<file path="src/rtl/dtmr_supervisor.sv">
// Dynamic-TMR supervisor: turns majority voting on under hazard, debounces replica fault flags,
// pulses resets into faulty replicas, retires repeat offenders and latches a fail-safe condition.
module dtmr_supervisor #(
    parameter int SETTLE_CYC  = 16,
    parameter int FLT_THR     = 4,
    parameter int RST_CYC     = 8,
    parameter int HOLD_CYC    = 64,
    parameter int MAX_STRIKES = 3,
    parameter int CW          = 8
) (
    input  logic          clk,
    input  logic          rst_n,
    input  logic          risk_i,
    input  logic          force_tmr_i,
    input  logic [2:0]    fault_i,
    output logic          state_o,
    output logic [2:0]    repl_rst_o,
    output logic [2:0]    dead_o,
    output logic          failsafe_o,
    output logic [2:0]    fsm_o,
    output logic [CW-1:0] recov_cnt_o
);

    localparam logic [2:0] S_IDLE     = 3'd0;
    localparam logic [2:0] S_ARM      = 3'd1;
    localparam logic [2:0] S_ACTIVE   = 3'd2;
    localparam logic [2:0] S_RECOVER  = 3'd3;
    localparam logic [2:0] S_HOLD     = 3'd4;
    localparam logic [2:0] S_FAILSAFE = 3'd5;

    localparam logic [CW-1:0] SETTLE_LAST  = CW'(SETTLE_CYC - 1);
    localparam logic [CW-1:0] HOLD_LAST    = CW'(HOLD_CYC - 1);
    localparam logic [CW-1:0] RST_LAST     = CW'(RST_CYC - 1);
    localparam logic [CW-1:0] THR          = CW'(FLT_THR);
    localparam logic [CW-1:0] STRIKE_LIMIT = CW'(MAX_STRIKES);
    localparam logic [CW-1:0] ONE          = CW'(1);

    function automatic logic [1:0] pop3(input logic [2:0] v);
        return {1'b0, v[2]} + {1'b0, v[1]} + {1'b0, v[0]};
    endfunction

    logic [2:0]          fsm_q, fsm_d;
    logic [CW-1:0]       timer_q, timer_d;
    logic [2:0][CW-1:0]  fltCnt_q, fltCnt_d;
    logic [2:0][CW-1:0]  strike_q, strike_d;
    logic [2:0]          replRst_q, replRst_d;
    logic [2:0]          dead_q, dead_d;
    logic                state_q, state_d;
    logic                failsafe_q, failsafe_d;
    logic [CW-1:0]       recovCnt_q, recovCnt_d;

    logic          req;
    logic [2:0]    eff;
    logic [2:0]    confirmed;
    logic [1:0]    nConf, nDead;
    logic [2:0]    nBad;
    logic [1:0]    confIdx;
    logic [CW-1:0] strikeNext;
    logic          monitorNow, monitorNext;

    assign req        = risk_i | force_tmr_i;
    assign eff        = fault_i & ~dead_q;
    assign nConf      = pop3(confirmed);
    assign nDead      = pop3(dead_q);
    assign nBad       = {1'b0, nConf} + {1'b0, nDead};
    assign confIdx    = confirmed[2] ? 2'd2 : (confirmed[1] ? 2'd1 : 2'd0);
    assign strikeNext = strike_q[confIdx] + ONE;

    always_comb begin
        confirmed = '0;
        for (int i = 0; i < 3; i++) begin
            confirmed[i] = (fltCnt_q[i] == THR);
        end
    end

    // A confirmation always outranks request/timer moves, so it is checked first in ACTIVE/HOLD.
    always_comb begin
        fsm_d      = fsm_q;
        timer_d    = '0;
        replRst_d  = '0;
        dead_d     = dead_q;
        strike_d   = strike_q;
        recovCnt_d = recovCnt_q;
        case (fsm_q)
            S_IDLE: begin
                if (req) fsm_d = S_ARM;
            end
            S_ARM: begin
                if (!req)                        fsm_d = S_HOLD;
                else if (timer_q == SETTLE_LAST) fsm_d = S_ACTIVE;
                else                             timer_d = timer_q + ONE;
            end
            S_ACTIVE, S_HOLD: begin
                if (nBad >= 3'd2) begin
                    fsm_d = S_FAILSAFE;
                end else if (nConf == 2'd1) begin
                    fsm_d             = S_RECOVER;
                    strike_d[confIdx] = strikeNext;
                    if (strikeNext >= STRIKE_LIMIT) begin
                        dead_d[confIdx] = 1'b1;
                    end else begin
                        replRst_d[confIdx] = 1'b1;
                        recovCnt_d = (recovCnt_q == '1) ? recovCnt_q : recovCnt_q + ONE;
                    end
                end else if (fsm_q == S_ACTIVE) begin
                    if (!req) fsm_d = S_HOLD;
                end else if (req) begin
                    fsm_d = S_ACTIVE;
                end else if (timer_q == HOLD_LAST) begin
                    fsm_d = S_IDLE;
                end else begin
                    timer_d = timer_q + ONE;
                end
            end
            S_RECOVER: begin
                // An empty pulse register means the target was just retired instead of reset.
                if (replRst_q == 3'b000) begin
                    fsm_d = (nDead >= 2'd2) ? S_FAILSAFE : S_ARM;
                end else if (timer_q == RST_LAST) begin
                    fsm_d = S_ARM;
                end else begin
                    timer_d   = timer_q + ONE;
                    replRst_d = replRst_q;
                end
            end
            S_FAILSAFE: begin
                fsm_d = S_FAILSAFE;
            end
            default: begin
                fsm_d = S_IDLE;
            end
        endcase
    end

    assign monitorNow  = (fsm_q == S_ACTIVE) || (fsm_q == S_HOLD);
    assign monitorNext = (fsm_d == S_ACTIVE) || (fsm_d == S_HOLD);
    assign state_d     = (fsm_d != S_IDLE);
    assign failsafe_d  = (fsm_d == S_FAILSAFE);

    always_comb begin
        fltCnt_d = '0;
        for (int i = 0; i < 3; i++) begin
            if (monitorNow && monitorNext && eff[i]) begin
                fltCnt_d[i] = (fltCnt_q[i] == THR) ? THR : fltCnt_q[i] + ONE;
            end
        end
    end

    always_ff @(posedge clk) begin
        if (!rst_n) begin
            fsm_q      <= S_IDLE;
            timer_q    <= '0;
            fltCnt_q   <= '0;
            strike_q   <= '0;
            replRst_q  <= '0;
            dead_q     <= '0;
            state_q    <= 1'b0;
            failsafe_q <= 1'b0;
            recovCnt_q <= '0;
        end else begin
            fsm_q      <= fsm_d;
            timer_q    <= timer_d;
            fltCnt_q   <= fltCnt_d;
            strike_q   <= strike_d;
            replRst_q  <= replRst_d;
            dead_q     <= dead_d;
            state_q    <= state_d;
            failsafe_q <= failsafe_d;
            recovCnt_q <= recovCnt_d;
        end
    end

    assign state_o     = state_q;
    assign repl_rst_o  = replRst_q;
    assign dead_o      = dead_q;
    assign failsafe_o  = failsafe_q;
    assign fsm_o       = fsm_q;
    assign recov_cnt_o = recovCnt_q;

endmodule

</file>
<file path="config.mk">
export PLATFORM = ihp-sg13g2
export DESIGN_NAME = dtmr_supervisor
export DESIGN_NICKNAME = d
export VERILOG_FILES = /design/src/rtl/dtmr_supervisor.sv
export SDC_FILE = /design/constraint.sdc
export NUM_CORES = 1
export LEC_CHECK = 0
export ABC_AREA = 1
export BUFFER_PORTS_ARGS = -buffer_cell sg13g2_buf_4
export CORE_AREA = 20 20 104 189
export CTS_BUF_LIST = sg13g2_buf_16
export DETAILED_ROUTE_END_ITERATION = 12
export DIE_AREA = 0 0 124 209
export PLACE_DENSITY = 0.77
export SLEW_MARGIN = 0
export SYNTH_ARGS = -nofsm -noshare
export SYNTH_HDL_FRONTEND = slang
export SYNTH_SLANG_ARGS = --single-unit
</file>
<file path="constraint.sdc">
create_clock -name clk -period 1.8 [get_ports clk]
set_clock_uncertainty 0.2 [all_clocks]
set_input_delay 0.09 -clock clk [delete_from_list [all_inputs] [get_ports clk]]
set_output_delay 0.09 -clock clk [all_outputs]
set_load 0.05 [all_outputs]
</file>
==> summary.md <==
| Metric | Value |
|---|---|
| Port bufs | 25 |
| H-tree depth reported by CTS | 4 |
| Cells after synthesis | 515 |
| Via Count | approximately 4000 |
| Drt first-iter violations | 296 |
| Synth warn | 1 |
| Final slew viol count | 0 |
| Peak VDD IR | roughly 6.3 mV |
| Most used cell, CP | nand2_2 |
| Max-fanout violation count | 1 |
| Total congestion overflow | 0 |
| Register area | ~3700 um^2 |
| Final instance area | between 10000 and 15000 um^2 |
| Synth area leader | dfrbpq_1 |
| Flop2flop setup slack | -0.22 ns |
| RSZ-0062 raised after global routing | true |
| Finished Core Util | 76.96% |
| Outcome | complete, but fails checks |
| Violated checks | max-fanout violations, negative setup slack |
| Die height | 209 um |
| Leak | 291.4 nW |
| Clock buffer count from CTS | 17 |
| P per Cell Area | 406.8 nW/um^2 |
| CTS root buffer | buf_16 |
| Commonest non-fill, non-tap cells in the layout | buf_1, tiehi, dfrbpq_1 |
| Placed instance area | around 9000 um^2 |
| Worst Setup Start Kind | flip-flop |
| RePlAce Congestion | approximately 0.48 |
| Wire per inst | 20.59 um |
| Minimum clock period | 2.017 ns |
| Slowest CP cell | nand3_1 |
| Final setup fails | 67 |
| Post-synth top area share | 49.09% |
| Metal2 usage in global routing | 23.83% |
| GRT Max-Usage Layer | Metal2 |
| Clock sinks | 75 |
| Antenna cells | 0 |
| # DRC | 0 |
| Least-Margin Pin Slew | 0.2564 ns |
| Max clock buf depth | 2 |
| DRT Pass-1 Iters | 5 |
| CTS tree | done |
| Top Family by Delay on Critical Path | simple AND/OR/NAND/NOR gates |
| GRT Metal4 Usage | 1.174% |
| Final WS setup | -0.2166 ns |
| FMAX | a little under 0.5 GHz |
| Most common cell after layout, fill and taps aside | buf_1 |
| Initial core utilization | a little over half |
| Nets@finish | 755 |
| CP peak stage delay | approximately 0.2 ns |
| P&R area growth vs syn | 42.84% |
| Global-route wire length before repair | 24.00 mm |
| IO Pins | 26 |
| Num tapcells | 0 |
| Critical path required time | 1.69 ns |
| Share of cells above drive strength 1 | 25.30% |
| Slew headroom | 89.77% |
| Row cnt | 44 |
| Crit path arrival time | 1.91 ns |
| Post-Syn Area | 7484 um^2 |
| Crit Path Class | flip-flop to flip-flop |
| Clock slew at reported path FFs | 0.02 ns |
| GR Metal3 Demand/Resource | 9.550% |
| CP endpoint kind | flip-flop |
| Post-DP HPWL | roughly 11 mm |
| Multi-input gate area | 3513 um^2 |
| Ys flop type | dfrbpq_1 |
| Worst hold slack | roughly 0.030 ns |
| Synth area leaders | dfrbpq_1, nor2_1, nand2_1, a21oi_1, inv_1 |
| Gr usage total | between 8 and 9% |
| Final cycle utilization of the critical path | 112.0% |
| Worst path buffer plus inverter count | 5 |
| Avg Inst Size Synth | 14.53 um^2 |
| Worst hold-check path type | input pin to flip-flop |
| Vias/cell | 5.374 |
| Register area share after synthesis | 49.09% |
| Core ar. | around 14000 um^2 |
| Largest net degree at the start of global routing | 17 |
| Initial antenna violation count | 0 |
| Cells along the critical path | nor2_2 > inv_2 > nor2_2 > nand2_2 > buf_8 > nand2_2 > inv_1 > nand2b_1 > nand3_1 > buf_1 > nor3_2 > nand3_1 > nand3_1 > nand2_2 > nand2_2 > inv_4 > a21oi_2 > nor2_1 |
| Final hold vios | 0 |
| # fillers | roughly 560 |
| Number of global-route vias before repair | 3917 |
| CP max FO | 7 |
| Antenna viol nets, final | 0 |
| MaxCap Viol Count | 0 |
| Insertion delay to the later sink of the worst-skew pair | 0.22 ns |
| Routed wire length | 15.46 mm |
| Die width | 124 um |
| Full die area | 25920 um^2 |
| Synth Register Bits | 75 |
| Distinct cells, synth | 29 |
[report_power, final]
part | total [mW] | internal, mW | switching [mW]
Clock | 1.93 | 1.37 | 0.559
Combinational | 0.144 | 0.0476 | 0.0961
Sequential | 2.28 | 2.27 | 0.00565
[synthesized netlist by cell type, types with 13 or more instances]
library cell	number
dfrbpq_1	75
nor2_1	67
nand2_1	65
inv_1	58
a21oi_1	40
o21ai_1	33
nand3_1	26
xnor2_1	21
nor3_1	18
nor2_2	15
nand2_2	13
nor2b_1	13
[registers in the layout, indices dropped and copies added (netlist names)]
name and count:
fltCnt_q 24, strike_q 24, recov_cnt_o 8, timer_q 8, dead_o 3, fsm_o 3
repl_rst_o 3, failsafe_o 1, state_o 1
[per-stage QoR]
step / power, mW / TNS (ns) / setup slack (ns) / cells
final: 4.349 / -8.529 / -0.2166 / 751
after CTS: 4.359 / -6.265 / -0.1503 / 736
after detailed placement: 2.415 / -6.419 / -0.1763 / 695
after global placement: 2.411 / -3.580 / -0.1038 / 695
after floorplan: 2.371 / -0.004992 / -0.004992 / 589
after global routing: 4.454 / -18.58 / -0.3469 / 751
[layout make-up]
type / instances / area share [%]
clock buffer: 17 / 7.213
clock inverter: 5 / 0.2546
inverter: 70 / 4.090
multi-input combinational: 353 / 32.86
sequential: 75 / 34.45
tie: 75 / 5.092
timing repair buffer: 156 / 16.04
[worst min-delay path: stages]
cell     delay, ns
buf_4         0.06
and3_1        0.08
nand3_1       0.06
buf_8         0.09
nor2_2        0.03
[worst paths after layout]
kind	from	endpoint	cells after the start
worst min register to register	timer_q[0]$_SDFF_PN0_	timer_q[0]$_SDFF_PN0_	1
worst min-delay path	fault_i[2]	fltCnt_q[18]$_SDFF_PN0_	5
worst max register to register	fltCnt_q[16]$_SDFF_PP0_	recov_cnt_o[4]$_SDFFE_PN0P_	18
worst max-delay path	fltCnt_q[16]$_SDFF_PP0_	recov_cnt_o[4]$_SDFFE_PN0P_	18
[logic make-up after synthesis]
| logic type | share of synthesized area, % |
|---|---|
| AOI/OAI and AO/OA | 10.01 |
| other | 0.09697 |
| DFF | 49.09 |
| and+or+nand+nor | 27.85 |
| xor gates and xnor gates | 5.236 |
| buffers and inverters | 7.709 |
[per-layer routing]
metal | part of all wire (%) | up-vias | routed length [um]
Metal4 | 8.8 | 0 | 1356
Metal3 | 32 | 182 | 4923
Metal5 | 0 | - | 0
Metal2 | 59 | 1757 | 9181
Metal1 | - | 2097 | -
[timing repair]
| action | 4_1_cts | 5_1_grt |
|---|---|---|
| gates resized for setup | 56 | 58 |
| hold endpoints to repair | 4 | 0 |
| pin swaps | 22 | 31 |
| hold buffers | 2 | 0 |
| setup buffers | 18 | 21 |
| endpoints found under the setup margin | 67 | 75 |
(Power assumes the default switching activity.)
